==> src/rtl/coax_tx_pkg.sv <==
// -----------------------------------------------------------------------------
// coax_tx_pkg
// Shared constants for the 3270 coax transmit path: word width, cells per
// framed word, code-violation length, frame state encodings and the helper
// that builds the 12-cell word pattern (sync, data MSB first, even parity).
// No ports (package).
// -----------------------------------------------------------------------------
package coax_tx_pkg;

    localparam int WORD_W         = 10;
    localparam int CELLS_PER_WORD = 12;
    // The violation is 3 half cells high followed by 3 half cells low.
    localparam int VIOL_HALVES    = 3;
    localparam int VIOL_CELLS     = VIOL_HALVES;
    // One '0' cell plus two cells of steady high.
    localparam int END_CELLS      = 3;

    localparam logic [2:0] ST_IDLE    = 3'd0;
    localparam logic [2:0] ST_QUIESCE = 3'd1;
    localparam logic [2:0] ST_VIOL    = 3'd2;
    localparam logic [2:0] ST_WORD    = 3'd3;
    localparam logic [2:0] ST_END     = 3'd4;

    // Sync '1', data bits MSB first, then a parity bit making the total
    // popcount of data+parity even. flip inverts the parity bit.
    function automatic logic [CELLS_PER_WORD-1:0] frame_word(
        input logic [WORD_W-1:0] w,
        input logic              flip
    );
        return {1'b1, w, (^w) ^ flip};
    endfunction

endpackage

==> src/rtl/coax_tx_bit_timer.sv <==
// -----------------------------------------------------------------------------
// coax_tx_bit_timer
// Bit-cell timer for the coax transmitter. Counts 0..CLOCKS_PER_BIT-1 and
// wraps at the end of every cell.
// Ports:
//   clk        in   system clock
//   reset      in   synchronous, active-low
//   restart    in   holds the counter at 0 (start of a cell) while high
//   first_half out  counter is in the first half of the cell
//   mid_cell   out  last clock of the first half
//   end_cell   out  last clock of the cell
// -----------------------------------------------------------------------------
module coax_tx_bit_timer #(
    parameter int CLOCKS_PER_BIT = 16
) (
    input  logic clk,
    input  logic reset,
    input  logic restart,
    output logic first_half,
    output logic mid_cell,
    output logic end_cell
);

    localparam int HALF  = CLOCKS_PER_BIT / 2;
    localparam int CNT_W = $clog2(CLOCKS_PER_BIT);

    logic [CNT_W-1:0] cnt_q;
    logic [CNT_W-1:0] cnt_d;

    assign first_half = (cnt_q < CNT_W'(HALF));
    assign mid_cell   = (cnt_q == CNT_W'(HALF - 1));
    assign end_cell   = (cnt_q == CNT_W'(CLOCKS_PER_BIT - 1));

    always_comb begin
        cnt_d = cnt_q + CNT_W'(1);
        if (restart || end_cell) begin
            cnt_d = '0;
        end
    end

    always_ff @(posedge clk) begin
        if (!reset) begin
            cnt_q <= '0;
        end else begin
            cnt_q <= cnt_d;
        end
    end

endmodule

==> src/rtl/coax_tx.sv <==
// -----------------------------------------------------------------------------
// coax_tx
// 3270 coax transmitter. Words enter through a one-word holding register and
// are sent as frames: quiesce cells of '1', a code violation, one or more
// 12-cell words (sync, data MSB first, even parity) and an end sequence.
// Each bit cell is bi-phase: ~b for the first half, b for the second half.
// Parameters:
//   CLOCKS_PER_BIT  clocks per bit cell (even, >= 4)
//   QUIESCE_BITS    '1' cells sent at frame start
// Ports:
//   clk               in   system clock
//   reset             in   synchronous, active-low
//   data[9:0]         in   word to send, bit 9 first
//   strobe            in   write data (taken when ready, or bypass at word end)
//   ready             out  holding register empty
//   tx                out  bi-phase line data (registered)
//   active            out  driver enable, high for the whole frame (registered)
//   force_bad_parity  in   only with COAX_TX_PARITY_INJECT_EN defined: inverts
//                          the parity of the word loading into the shifter
// Build option: COAX_TX_PARITY_INJECT_EN (undefined: parity always correct).
// -----------------------------------------------------------------------------
module coax_tx
    import coax_tx_pkg::*;
#(
    parameter int CLOCKS_PER_BIT = 16,
    parameter int QUIESCE_BITS   = 5
) (
    input  logic              clk,
    input  logic              reset,
    input  logic [WORD_W-1:0] data,
    input  logic              strobe,
    output logic              ready,
    output logic              tx,
    output logic              active
`ifdef COAX_TX_PARITY_INJECT_EN
    ,
    input  logic              force_bad_parity
`endif
);

    localparam int IDX_MAX = (QUIESCE_BITS > CELLS_PER_WORD) ? QUIESCE_BITS : CELLS_PER_WORD;
    localparam int IDX_W   = $clog2(IDX_MAX);

    logic inject;
`ifdef COAX_TX_PARITY_INJECT_EN
    assign inject = force_bad_parity;
`else
    assign inject = 1'b0;
`endif

    logic [2:0]                state_q, state_d;
    logic [IDX_W-1:0]          idx_q, idx_d;
    logic [CELLS_PER_WORD-1:0] shift_q, shift_d;
    logic [WORD_W-1:0]         hold_q, hold_d;
    logic                      hold_vld_q, hold_vld_d;
    logic                      tx_q, tx_d;
    logic                      active_q, active_d;
    logic                      fh_d;

    logic first_half;
    logic mid_cell;
    logic end_cell;

    // The timer sits at the start of a cell while idle so the first quiesce
    // cell begins exactly on the clock after the frame starts.
    coax_tx_bit_timer #(
        .CLOCKS_PER_BIT(CLOCKS_PER_BIT)
    ) u_timer (
        .clk       (clk),
        .reset     (reset),
        .restart   (state_q == ST_IDLE),
        .first_half(first_half),
        .mid_cell  (mid_cell),
        .end_cell  (end_cell)
    );

    // Line level for a given state, cell index, current data bit and half.
    function automatic logic line_level(
        input logic [2:0]       st,
        input logic [IDX_W-1:0] idx,
        input logic             bit_v,
        input logic             fh
    );
        logic lvl;
        case (st)
            ST_QUIESCE: lvl = ~fh;
            ST_VIOL:    lvl = ((int'(idx) * 2 + (fh ? 0 : 1)) < VIOL_HALVES);
            ST_WORD:    lvl = fh ? ~bit_v : bit_v;
            ST_END:     lvl = (idx == '0) ? fh : 1'b1;
            default:    lvl = 1'b0;
        endcase
        return lvl;
    endfunction

    always_comb begin
        state_d    = state_q;
        idx_d      = idx_q;
        shift_d    = shift_q;
        hold_d     = hold_q;
        hold_vld_d = hold_vld_q;

        // Writes only land in an empty holding register; others are dropped.
        if (strobe && !hold_vld_q) begin
            hold_d     = data;
            hold_vld_d = 1'b1;
        end

        case (state_q)
            ST_IDLE: begin
                // hold_vld_q covers a word that was written during END.
                if (hold_vld_q || strobe) begin
                    state_d = ST_QUIESCE;
                    idx_d   = '0;
                end
            end
            ST_QUIESCE: begin
                if (end_cell) begin
                    if (idx_q == IDX_W'(QUIESCE_BITS - 1)) begin
                        state_d = ST_VIOL;
                        idx_d   = '0;
                    end else begin
                        idx_d = idx_q + IDX_W'(1);
                    end
                end
            end
            ST_VIOL: begin
                if (end_cell) begin
                    if (idx_q == IDX_W'(VIOL_CELLS - 1)) begin
                        state_d    = ST_WORD;
                        idx_d      = '0;
                        shift_d    = frame_word(hold_q, inject);
                        hold_vld_d = 1'b0;
                    end else begin
                        idx_d = idx_q + IDX_W'(1);
                    end
                end
            end
            ST_WORD: begin
                if (end_cell) begin
                    if (idx_q == IDX_W'(CELLS_PER_WORD - 1)) begin
                        idx_d = '0;
                        if (hold_vld_q) begin
                            shift_d    = frame_word(hold_q, inject);
                            hold_vld_d = 1'b0;
                        end else if (strobe) begin
                            // Bypass: the word goes straight to the shifter and
                            // never occupies the holding register.
                            shift_d    = frame_word(data, inject);
                            hold_vld_d = 1'b0;
                        end else begin
                            state_d = ST_END;
                        end
                    end else begin
                        idx_d   = idx_q + IDX_W'(1);
                        shift_d = {shift_q[CELLS_PER_WORD-2:0], 1'b0};
                    end
                end
            end
            ST_END: begin
                if (end_cell) begin
                    if (idx_q == IDX_W'(END_CELLS - 1)) begin
                        state_d = ST_IDLE;
                        idx_d   = '0;
                    end else begin
                        idx_d = idx_q + IDX_W'(1);
                    end
                end
            end
            default: begin
                state_d = ST_IDLE;
                idx_d   = '0;
            end
        endcase

        // Half the timer will be in next clock, so tx/active can be registered
        // without adding latency.
        fh_d     = end_cell ? 1'b1 : (mid_cell ? 1'b0 : first_half);
        tx_d     = line_level(state_d, idx_d, shift_d[CELLS_PER_WORD-1], fh_d);
        active_d = (state_d != ST_IDLE);
    end

    always_ff @(posedge clk) begin
        if (!reset) begin
            state_q    <= ST_IDLE;
            idx_q      <= '0;
            hold_vld_q <= 1'b0;
            tx_q       <= 1'b0;
            active_q   <= 1'b0;
        end else begin
            state_q    <= state_d;
            idx_q      <= idx_d;
            hold_vld_q <= hold_vld_d;
            tx_q       <= tx_d;
            active_q   <= active_d;
        end
    end

    // Data-only registers; their contents are qualified by state/hold_vld.
    always_ff @(posedge clk) begin
        shift_q <= shift_d;
        hold_q  <= hold_d;
    end

    assign ready  = ~hold_vld_q;
    assign tx     = tx_q;
    assign active = active_q;

endmodule
==> config.mk <==
export PLATFORM = asap7
export DESIGN_NAME = coax_tx
export DESIGN_NICKNAME = d
export VERILOG_FILES = /design/src/rtl/coax_tx_pkg.sv /design/src/rtl/coax_tx_bit_timer.sv /design/src/rtl/coax_tx.sv
export SDC_FILE = /design/constraint.sdc
export NUM_CORES = 1
export LEC_CHECK = 0
export BUFFER_PORTS_ARGS = -buffer_cell BUFx2_ASAP7_75t_R
export CAP_MARGIN = 20
export CORE_ASPECT_RATIO = 1.1
export CORE_UTILIZATION = 55
export CORNER = TC
export CTS_BUF_LIST = BUFx16f_ASAP7_75t_R
export CTS_CLUSTER_SIZE = 20
export DETAILED_ROUTE_END_ITERATION = 10
export PLACE_DENSITY_LB_ADDON = 0.15
export SLEW_MARGIN = 20
export SYNTH_ARGS = -nofsm -noshare
export SYNTH_HDL_FRONTEND = slang
export SYNTH_HIERARCHICAL = 1
export SYNTH_MINIMUM_KEEP_SIZE = 0
export SYNTH_SLANG_ARGS = --single-unit
export TNS_END_PERCENT = 5
==> constraint.sdc <==
# times in ps, capacitances in fF
create_clock -name clk -period 294 [get_ports clk]
set_input_delay 14.7 -clock clk [delete_from_list [all_inputs] [get_ports clk]]
set_output_delay 14.7 -clock clk [all_outputs]
set_load 2 [all_outputs]
==> results of run 1 <==
flip-flops by register name, indices dropped and copies added (netlist names):
| signal | cells |
|---|---|
| shift_q | 12 |
| hold_q | 10 |
| idx_q | 4 |
| u_timer/cnt_q | 4 |
| state_q | 3 |
| active | 1 |
| hold_vld_q | 1 |
| tx | 1 |
cells in the final DEF, fill, tap and decap left out, types with 2 or more instances in the layout:
cell      netlist  final
AO221x1         2      2
NAND3x1         2      2
OR4x1           4      4
INVx1          27     27
OAI21x1        13     13
OA21x2          5      5
NOR2x2          1      2
OA222x2        10     10
NAND2x1        19     19
AND2x2         13     13
AOI21x1         4      4
DFFHQNx1       36     36
XNOR2x2        16     16
NOR2x1          4      3
BUFx3           2     41
OR3x1           6      6
AND4x1          5      4
AND3x1         12     10
AO21x1         17     17
BUFx2          12     15
OA31x2          4      4
BUFx6f          1      2
XOR2x2          6      6
BUFx16f         0      6
OA211x2        14     14
OAI22x1         2      2
OR2x2           4      4
repair_timing:
action,4_1_cts,5_1_grt
hold endpoints to repair,0,0
endpoints found under the setup margin,13,14
gates resized for setup,2,1
setup buffers,1,1
layer usage:
metal / wire, µm / global-route usage [%] / part of all wire, %
M6: 0 / 0 / 0
M5: 17 / 2.740 / 2.8
M4: 57 / 2.711 / 9.4
M3: 281 / 15.72 / 46
M7: 0 / 0 / 0
M2: 250 / 19.81 / 41
how the worst min path moves through the flow:
stage            start         end  slack, ps  cells after the start
6_report       data[3]   hold_q[3]          2                      3
5_1_grt        data[2]   hold_q[2]          2                      3
4_1_cts        data[5]   hold_q[5]          2                      3
3_5_place_dp   data[5]   hold_q[5]         46                      3
3_3_place_gp   data[5]   hold_q[5]         46                      3
2_1_floorplan    reset  hold_vld_q         17                      1
critical path, delay by kind of cell (launching register included):
family                 cells  cell delay, ps
AOI/OAI and AO/OA          5             125
buffers and inverters      1              26
DFF                        1              53
and+or+nand+nor            3             106
layout make-up:
cell class	instances	share of cell area (%)
repair buffers	58	12.11
inverters	27	2.877
clock buffers	6	4.689
clock inverters	2	0.3197
well taps	58	4.121
multi-input cells	174	50.30
flip-flops and latches	36	25.58
cell families (layout without fill, tap and decap cells):
family | Yosys count | after routing | share of synthesized area (%)
DFF | 36 | 36 | 31.52
buffers and inverters | 42 | 93 | 7.137
xor gates and xnor gates | 22 | 22 | 10.60
and+or+nand+nor | 74 | 74 | 20.88
AOI/OAI and AO/OA | 78 | 78 | 29.86
metrics by stage:
step | cell area, µm² | TNS, ps | hold slack (ps) | power, mW
after floorplan | 33.45 | -342.6 | 16.75 | 0.2350
after global placement | 38.72 | -104.2 | 45.51 | 0.2506
after detailed placement | 38.72 | -140.9 | 46.07 | 0.2512
after CTS | 40.94 | -96.49 | 2.460 | 0.4565
after global routing | 41.04 | -221.8 | 2.141 | 0.4646
final | 41.04 | -122.3 | 2.294 | 0.4553
power by group:
group | switching [mW] | internal [mW]
sequential | 0.00728 | 0.156
clock | 0.0643 | 0.143
combinational | 0.0359 | 0.0497
total | 0.108 | 0.348
==> impl_metrics.py, run 1 <==
metrics = {
    "sta": {
        "finalCriticalPeriod_ps": 316.9,
        "hold_viol_final": 0,
        "max_slew_margin_pct": 69.64,
        "max_freq_mhz": 3155,
        "slew_viol_final": 0,
        "rsz0062_at_grt": "true",
        "post-route-period-util_pct": 107.8,
        "worst_pin_slew_ps": 97.16,
        "fin_ws_ps": -22.92,
        "finalSetupViolations": 12,
        "clock_skew_ps": 2.610,
    },
    "floorplanning": {
        "die_w_um": 9.419,
        "rows": 29,
        "die-area_um2": 95.71,
        "coreArea_um2": 57.50,
        "ios": 16,
        "start_util_pct": 57.91,
        "die_y_um": 10.16,
    },
    "setup_path": {
        "reg2reg_from": "u_timer/cnt_q[2]",
        "path_cells": "OR3x2 > NOR2x2 > BUFx3 > OA211x2 > AOI21x1 > AO22x1 > OR4x1 > OA31x2 > OA31x2",
        "r2r-end": "tx",
        "start_kind": "register",
        "critPathLaunch": "u_timer/cnt_q[2]",
        "cp.required_ps": 328,
        "r2r_cells": 9,
        "r2r_slack_ps": -23,
        "arrival_ps": 351,
        "crit_path_frequent_cell": "OA31x2",
        "slowest_delay_ps": 53,
        "cp-endpoint": "tx",
        "cp_max_fo": 6,
        "critPathSlowestCell": "DFFHQNx1",
        "crit_type": "reg -> reg",
        "endpoint_kind": "register",
    },
    "clocking": {
        "clock_latency_ps": 41,
        "cts_buffers": 5,
        "path_clk_slew_ps": 11,
        "cts_hold_buf": 0,
        "cts-root-buf": "BUFx16f",
        "cts_max_level": 2,
        "cts_tree": "done",
        "clk_path_buf_depth": 2,
        "clock_sinks": 36,
    },
    "global_route": {
        "grt_pass1_vias": 2348,
        "grt_max_degree": 19,
        "gr-total-overflow": 0,
        "grt_first_pass_wirelength_um": 1013,
        "gr-usage-all-layers_pct": 8.407,
    },
    "layout": {
        "stdcell_count": 361,
        "antennaDiodeCount": 0,
        "regArea_um2": 10.50,
        "area.growth.synth_to_final_pct": 23.25,
        "fillers": 317,
        "nets": 315,
        "fin_util_pct": 71.37,
        "multi_input_area_um2": 20.65,
        "drive_gt1_share_pct": 49.17,
    },
    "detailed_routing": {
        "drt_iter0_drc": 38,
        "vias_per_cell": 6.712,
        "via_count": 2423,
        "ant_nets": 0,
        "drc": 0,
        "avgRoutedWirePerCell_um": 1.679,
        "finalWirelength_um": 606,
        "firstDrtPassIters": 3,
    },
    "placement": {
        "place_inst": 351,
        "place_congestion": 0.5410,
        "place_ws_ps": -27.82,
        "place_hpwl_um": 461.5,
        "portBuffers": 15,
    },
    "synthesis": {
        "synth_common_cells": "DFFHQNx1, INVx1, NAND2x1",
        "seq_area_frac_synth_pct": 31.52,
        "synthesis.nets": 265,
        "async_flop_share_pct": 0,
        "netlist_area_um2": 33.30,
        "syn_avg_cell_area_um2": 0.1321,
        "yosys-top-cells-area": "DFFHQNx1, XNOR2x2, OA222x2, NAND2x1, OA211x2",
        "ys.flop_type": "DFFHQNx1",
        "synth_warnings": 33,
        "synthMostInstantiatedCell": "DFFHQNx1",
        "synthDistinctLibCells": 36,
        "synth-seq-cells": 36,
        "synth_area_leader_cell": "DFFHQNx1",
        "synth_top_area_share_pct": 31.52,
        "synth_cells": 252,
    },
    "run_status": {
        "status": "finished with violations",
        "violations": "negative setup slack",
    },
    "flow_run": {
        "cap_violations": 0,
    },
    "worst_hold_path": {
        "hold_path.class": "in -> reg",
    },
    "power": {
        "ir_worst_vdd_v": 0.003834,
        "cellPowerDensity_mw_per_mm2": 11090,
        "p_leak_nw": 43.04,
    },
}
Power figures use the tool's default switching activity.
==> inputs of run 2 (changes only) <==
PLACE_DENSITY = 0.85   (was default)
PLACE_DENSITY_LB_ADDON = default   (was 0.15)
==> run 2 against run 1 <==
Compared with the run above: the flow still finishes with violations (negative setup slack); flip-flop and latch count is the same; worst setup slack lost 1.8 ps; via count grew 3.6%; cell count grew 2.2%; core utilization grew 1.3 points; register-to-register slack lost 2 ps; routed wire length grew 6.8%; cell area grew 1.9%; combinational power grew 2.9%; global-route usage grew 0.26 points; clock skew grew 0.078 ps; critical path depth is the same; largest power group unchanged.
==> impl_metrics.py, run 2 (same netlist as run 1, synthesis figures left out) <==
metrics = {
    "sta": {
        "rsz0062_at_grt": "true",
        "whs_ps": 3.054,
        "worst_pin_slew_ps": 89.72,
        "finalSetupViolations": 12,
        "hold_viol_final": 0,
        "post-route-period-util_pct": 108.4,
        "clock_skew_ps": 2.688,
        "max_freq_mhz": 3137,
        "finalCriticalPeriod_ps": 318.7,
        "max_slew_margin_pct": 71.96,
        "fin_ws_ps": -24.73,
        "slew_viol_final": 0,
    },
    "clocking": {
        "path_clk_slew_ps": 11,
        "clock_sinks": 36,
        "cts-root-buf": "BUFx16f",
        "clk_path_buf_depth": 2,
        "cts_hold_buf": 0,
        "cts_buffers": 5,
        "cts_tree": "done",
        "cts_max_level": 2,
        "clock_latency_ps": 41,
    },
    "setup_path": {
        "reg2reg_from": "u_timer/cnt_q[2]",
        "r2r_cells": 9,
        "r2r-end": "tx",
        "crit_type": "reg -> reg",
        "cp_max_fo": 4,
        "r2r_slack_ps": -25,
        "cp.required_ps": 321,
        "slowest_delay_ps": 53,
        "path_cells": "OR3x2 > NOR2x2 > NAND2x1 > OR4x1 > AO22x2 > OR2x2 > AO221x2 > NOR2x1 > OA31x2",
        "start_kind": "register",
        "endpoint_kind": "register",
        "critPathSlowestCell": "DFFHQNx1",
        "cp_num_buf_inv": 0,
        "arrival_ps": 346,
        "critPathTopFamily": "simple AND/OR/NAND/NOR gates",
    },
    "global_route": {
        "grt_pass1_vias": 2375,
        "m4_usage_pct": 3.012,
        "gr-total-overflow": 0,
        "grt.m3_usage_pct": 17.56,
        "grt_max_degree": 18,
        "top_usage_layer": "M2",
        "grt_first_pass_wirelength_um": 1063,
        "grt_util_m2_pct": 19.20,
        "gr-usage-all-layers_pct": 8.668,
    },
    "flow_run": {
        "cap_violations": 0,
    },
    "floorplanning": {
        "coreArea_um2": 57.50,
        "start_util_pct": 57.91,
        "ios": 16,
        "die-area_um2": 95.71,
        "die_w_um": 9.419,
        "die_y_um": 10.16,
        "rows": 29,
    },
    "layout": {
        "final_cell_mix": "BUFx3, DFFHQNx1, INVx1",
        "drive_gt1_share_pct": 50.48,
        "reg.largest.list": "shift_q x12, hold_q x10",
        "largest_reg_flops": 12,
        "nets": 323,
        "area.growth.synth_to_final_pct": 25.57,
        "largest-register": "shift_q",
        "fin_util_pct": 72.72,
        "final_common_cell": "BUFx3",
        "antennaDiodeCount": 0,
    },
    "detailed_routing": {
        "via_count": 2510,
        "avgRoutedWirePerCell_um": 1.753,
        "firstDrtPassIters": 3,
        "drc": 0,
        "drt_iter0_drc": 51,
        "finalWirelength_um": 647,
        "ant_nets": 0,
        "vias_per_cell": 6.802,
    },
    "worst_hold_path": {
        "hold_path.class": "in -> reg",
        "hold_path_end": "hold_q[0]",
        "min_from": "data[0]",
        "hold_path_depth": 3,
    },
    "placement": {
        "place_hpwl_um": 479.7,
        "place_congestion": 0.5206,
        "portBuffers": 15,
        "place_ws_ps": -28.46,
    },
    "run_status": {
        "status": "finished with violations",
        "violations": "negative setup slack",
    },
    "power": {
        "ir_worst_vdd_v": 0.005147,
        "cellPowerDensity_mw_per_mm2": 10480,
        "total_power_mw": 0.4381,
        "p_leak_nw": 45.00,
    },
}
[run 2: cell count changes in the layout (fill, tap and decap cells not counted)]
cell / change
BUFx3: +3
BUFx16f: -1
BUFx6f: +5
INVx3: -1
INVx2: +1
INVx6: +1
[run 2: worst max path at each step]
stage / endpoint / slack, ps / cells after the start / start
after floorplan: tx / -37 / 9 / u_timer/cnt_q[0]
after global placement: tx / -22 / 9 / u_timer/cnt_q[2]
after detailed placement: tx / -28 / 9 / u_timer/cnt_q[0]
after CTS: tx / -18 / 9 / u_timer/cnt_q[1]
after global routing: tx / -33 / 9 / u_timer/cnt_q[0]
final: tx / -25 / 9 / u_timer/cnt_q[2]
[run 2: timing repair]
item                                   4_1_cts  5_1_grt
endpoints found under the hold margin        0        0
setup endpoints to repair                   12       13
cloned                                       0        0
gates resized for setup                      2        3
pin swaps                                    1        2
setup buffers                                3        3
[run 2: cell type report]
type / instances / area [µm²]
sequential: 36 / 10.50
clock inverter: 3 / 0.2333
fill: 241 / 15.69
inverter: 27 / 1.181
timing repair buffer: 66 / 5.963
clock buffer: 5 / 1.604
tap: 58 / 1.691
multi-input combinational: 174 / 20.65
[run 2: report_power, final]
group | internal, mW | switching, mW | leakage (nW)
clock | 0.122 | 0.0654 | 2.81
combinational | 0.0515 | 0.0366 | 34.3
sequential | 0.156 | 0.00745 | 7.93
[run 2: routing by layer]
layer	vias up	routed length (µm)
M7	-	0
M6	0	0
M5	0	12
M4	13	65
M3	138	327
M2	1345	242
M1	1014	-
[run 2: worst register-to-register path, delay by kind of cell, from the launching register on]
kind,cells,stage delay [ps]
AND/OR/NAND/NOR,6,159
AO/OA/AOI/OAI,3,93
flip-flops,1,53
[run 2: metrics by stage]
step	std cells	instance area, µm²	setup TNS, ps
after global placement	355	39.31	-154.3
after CTS	366	41.48	-167.5
after detailed placement	355	39.31	-209.5
after floorplan	252	33.45	-342.6
final	369	41.82	-241.9
after global routing	369	41.82	-329.3
==> inputs of run 3 (changes only) <==
ABC_AREA = 1   (was default)
RECOVER_POWER = 25   (was default)
==> run 3 against run 2 <==
Compared with the run above: the run now ends clean; critical path depth increased by 3; cell count increased by 8.7%; area after synthesis increased by 11%; total power increased by 3.8%; first-iteration DRC count increased by 69%; clock skew increased by 0.15 ps; global-route usage decreased by 0.60 points; synthesized cell count increased by 21%; sequential share of layout area decreased by 0.78 points; flip-flop and latch count unchanged; non-clock buffer count decreased by 25; worst setup slack improved by 37 ps.
==> impl_metrics.py, run 3 <==
metrics = {
    "power": {
        "cellPowerDensity_mw_per_mm2": 10520,
        "ir_worst_vdd_v": 0.004578,
        "intPower_mw": 0.3455,
        "p_leak_nw": 41.94,
        "switchingPower_mw": 0.1091,
        "comb_power_share_pct": 19.5,
        "pwr-share-seq_pct": 35.5,
        "pwr-share-clk_pct": 45.0,
        "swShare_pct": 24.00,
    },
    "setup_path": {
        "slowest_delay_ps": 62,
        "cp.required_ps": 328,
        "crit_type": "reg -> reg",
        "endpoint_kind": "register",
        "arrival_ps": 316,
        "critPathSlowestCell": "DFFHQNx1",
        "cp_num_buf_inv": 2,
        "r2r-end": "tx",
        "r2r_slack_ps": 12,
        "start_kind": "register",
        "crit_path_frequent_cell": "AOI21x1",
        "r2r_cells": 12,
        "reg2reg_from": "u_timer/cnt_q[0]",
        "critPathTopFamily": "simple AND/OR/NAND/NOR gates",
        "path_cells": "INVx4 > NAND2x2 > NOR2x2 > BUFx6f > AOI21x1 > NAND2x1 > AOI21x1 > AOI21x1 > NAND3x1 > NOR2x1 > NOR2x1 > AOI21x1",
        "cp_max_fo": 4,
    },
    "detailed_routing": {
        "ant_nets": 0,
        "drc": 0,
        "finalWirelength_um": 644,
        "vias_per_cell": 6.399,
        "drt_iter0_drc": 86,
        "firstDrtPassIters": 4,
        "avgRoutedWirePerCell_um": 1.606,
        "wl_m4_um": 47,
        "wl_m3_um": 338,
        "m2_length_um": 236,
        "via_count": 2566,
    },
    "sta": {
        "clock_skew_ps": 2.839,
        "max_slew_margin_pct": 75.78,
        "rsz0062_at_grt": "false",
        "finalSetupViolations": 0,
        "whs_ps": 16.07,
        "post-route-period-util_pct": 95.80,
        "hold_viol_final": 0,
        "max_freq_mhz": 3550,
        "worst_pin_slew_ps": 77.51,
        "fin_ws_ps": 12.35,
        "finalCriticalPeriod_ps": 281.7,
        "slew_viol_final": 0,
    },
    "clocking": {
        "path_clk_slew_ps": 11,
        "cts_buffers": 5,
        "clock_sinks": 36,
        "clk_path_buf_depth": 2,
        "cts_post_setup_buffers_inserted": 0,
        "cts-root-buf": "BUFx16f",
        "cts_tree": "done",
        "clock_latency_ps": 41,
        "cts_max_level": 2,
    },
    "global_route": {
        "grt_first_pass_wirelength_um": 1092,
        "gr-total-overflow": 0,
        "gr-usage-all-layers_pct": 8.066,
        "grt_pass1_vias": 2493,
        "grt_max_degree": 21,
    },
    "floorplanning": {
        "die_w_um": 9.829,
        "die-area_um2": 104.3,
        "start_util_pct": 56.99,
        "rows": 31,
        "coreArea_um2": 65.09,
        "ios": 16,
        "die_y_um": 10.61,
    },
    "synthesis": {
        "synth_warnings": 33,
        "ys.flop_type": "DFFHQNx1",
        "seq_area_frac_synth_pct": 28.30,
        "synth-seq-cells": 36,
        "yosys-top-cells-area": "DFFHQNx1, NOR2x1, XOR2x2, NAND2x1, AO21x1",
        "synthMostInstantiatedCell": "INVx1",
        "synth_common_cells": "INVx1, DFFHQNx1, NOR2x1",
        "synth_cells": 304,
        "synthDistinctLibCells": 32,
        "synth_area_leader_cell": "DFFHQNx1",
        "async_flop_share_pct": 0,
        "synth_top_area_share_pct": 28.30,
        "synthesis.nets": 317,
        "netlist_area_um2": 37.09,
        "syn_avg_cell_area_um2": 0.1220,
    },
    "layout": {
        "multi_input_area_um2": 22.85,
        "reg.largest.list": "shift_q x12, hold_q x10",
        "area.growth.synth_to_final_pct": 16.51,
        "largest-register": "shift_q",
        "final_cell_mix": "INVx1, NOR2x1, DFFHQNx1",
        "drive_gt1_share_pct": 35.40,
        "fillers": 306,
        "regArea_um2": 10.51,
        "antennaDiodeCount": 0,
        "nets": 351,
        "largest_reg_flops": 12,
        "final_common_cell": "INVx1",
        "fin_util_pct": 66.40,
    },
    "placement": {
        "place_ws_ps": -1.584,
        "place_hpwl_um": 487.8,
        "portBuffers": 15,
        "place_congestion": 0.5726,
    },
    "flow_run": {
        "cap_violations": 0,
    },
    "worst_hold_path": {
        "hold_path.class": "in -> reg",
        "hold_path_end": "hold_q[5]",
        "hold_path_depth": 3,
        "min_from": "data[5]",
    },
    "run_status": {
        "status": "finished clean",
    },
}
## run 3: cell count changes after synthesis, moves of 8 or more
cell / before / now
XNOR2x2: 16 / 3
NOR2x1: 4 / 36
NAND2x1: 19 / 29
XOR2x2: 6 / 16
INVx1: 27 / 42
AO221x1: 2 / 10
AOI21x1: 4 / 15
OA222x2: 10 / 0
NAND2x2: 0 / 8
## run 3: per-stage QoR
step	cell area (µm²)	std cells	power, mW	TNS, ps
after global routing	43.22	401	0.4645	0
after CTS	42.98	401	0.4564	0
after floorplan	37.11	304	0.2411	0
after detailed placement	40.88	392	0.2525	-1.584
after global placement	40.88	392	0.2518	0
final	43.22	401	0.4546	0
## run 3: layout make-up
cell class	instances	area share [%]
clock inverters	2	0.2362
well taps	62	4.184
clock buffers	6	4.453
multi-input cells	202	52.87
flip-flops and latches	36	24.33
inverters	52	5.972
repair buffers	41	7.962
## run 3: repair_timing
item                                    CTS  global route
resized for setup                         0             5
hold endpoints to repair                  1             0
hold buffers                              1             0
endpoints found under the setup margin    0             7
## run 3: routing by layer
layer,global-route usage (%),part of all wire (%),up-vias
M1,-,-,1038
M2,16.61,37,1384
M3,17.90,52,123
M4,2.200,7.3,21
M5,2.086,3.3,0
M6,0,0,0
M7,0,0,-
## run 3: how the worst max path moves through the flow
stage | start | endpoint | slack (ps) | depth (start not counted)
floorplan | u_timer/cnt_q[0] | tx | 5 | 12
global placement | u_timer/cnt_q[0] | tx | 3 | 12
detailed placement | u_timer/cnt_q[0] | tx | -2 | 12
CTS | u_timer/cnt_q[0] | tx | 0.9 | 12
global route | u_timer/cnt_q[0] | tx | 0.6 | 11
finish | u_timer/cnt_q[0] | tx | 12 | 12
## run 3: power groups by stage
stage	combinational, mW	clock [mW]	sequential (mW)
2_1_floorplan	0.0766	0	0.164
3_3_place_gp	0.0873	0	0.164
3_5_place_dp	0.0879	0	0.165
4_1_cts	0.0886	0.206	0.161
5_1_grt	0.0925	0.210	0.162
6_report	0.0885	0.205	0.161
## run 3: tightest hold or removal path, stage by stage
cell and delay (ps):
BUFx2 16, AND3x1 18, AO21x1 18
## run 3: kinds of logic (layout without fill, tap and decap cells)
family | Yosys count | count (layout) | synth area share, %
AO/OA/AOI/OAI | 73 | 73 | 21.97
XOR/XNOR | 20 | 20 | 8.687
buffers and inverters | 66 | 101 | 10.61
flip-flops | 36 | 36 | 28.30
AND/OR/NAND/NOR | 109 | 109 | 30.42
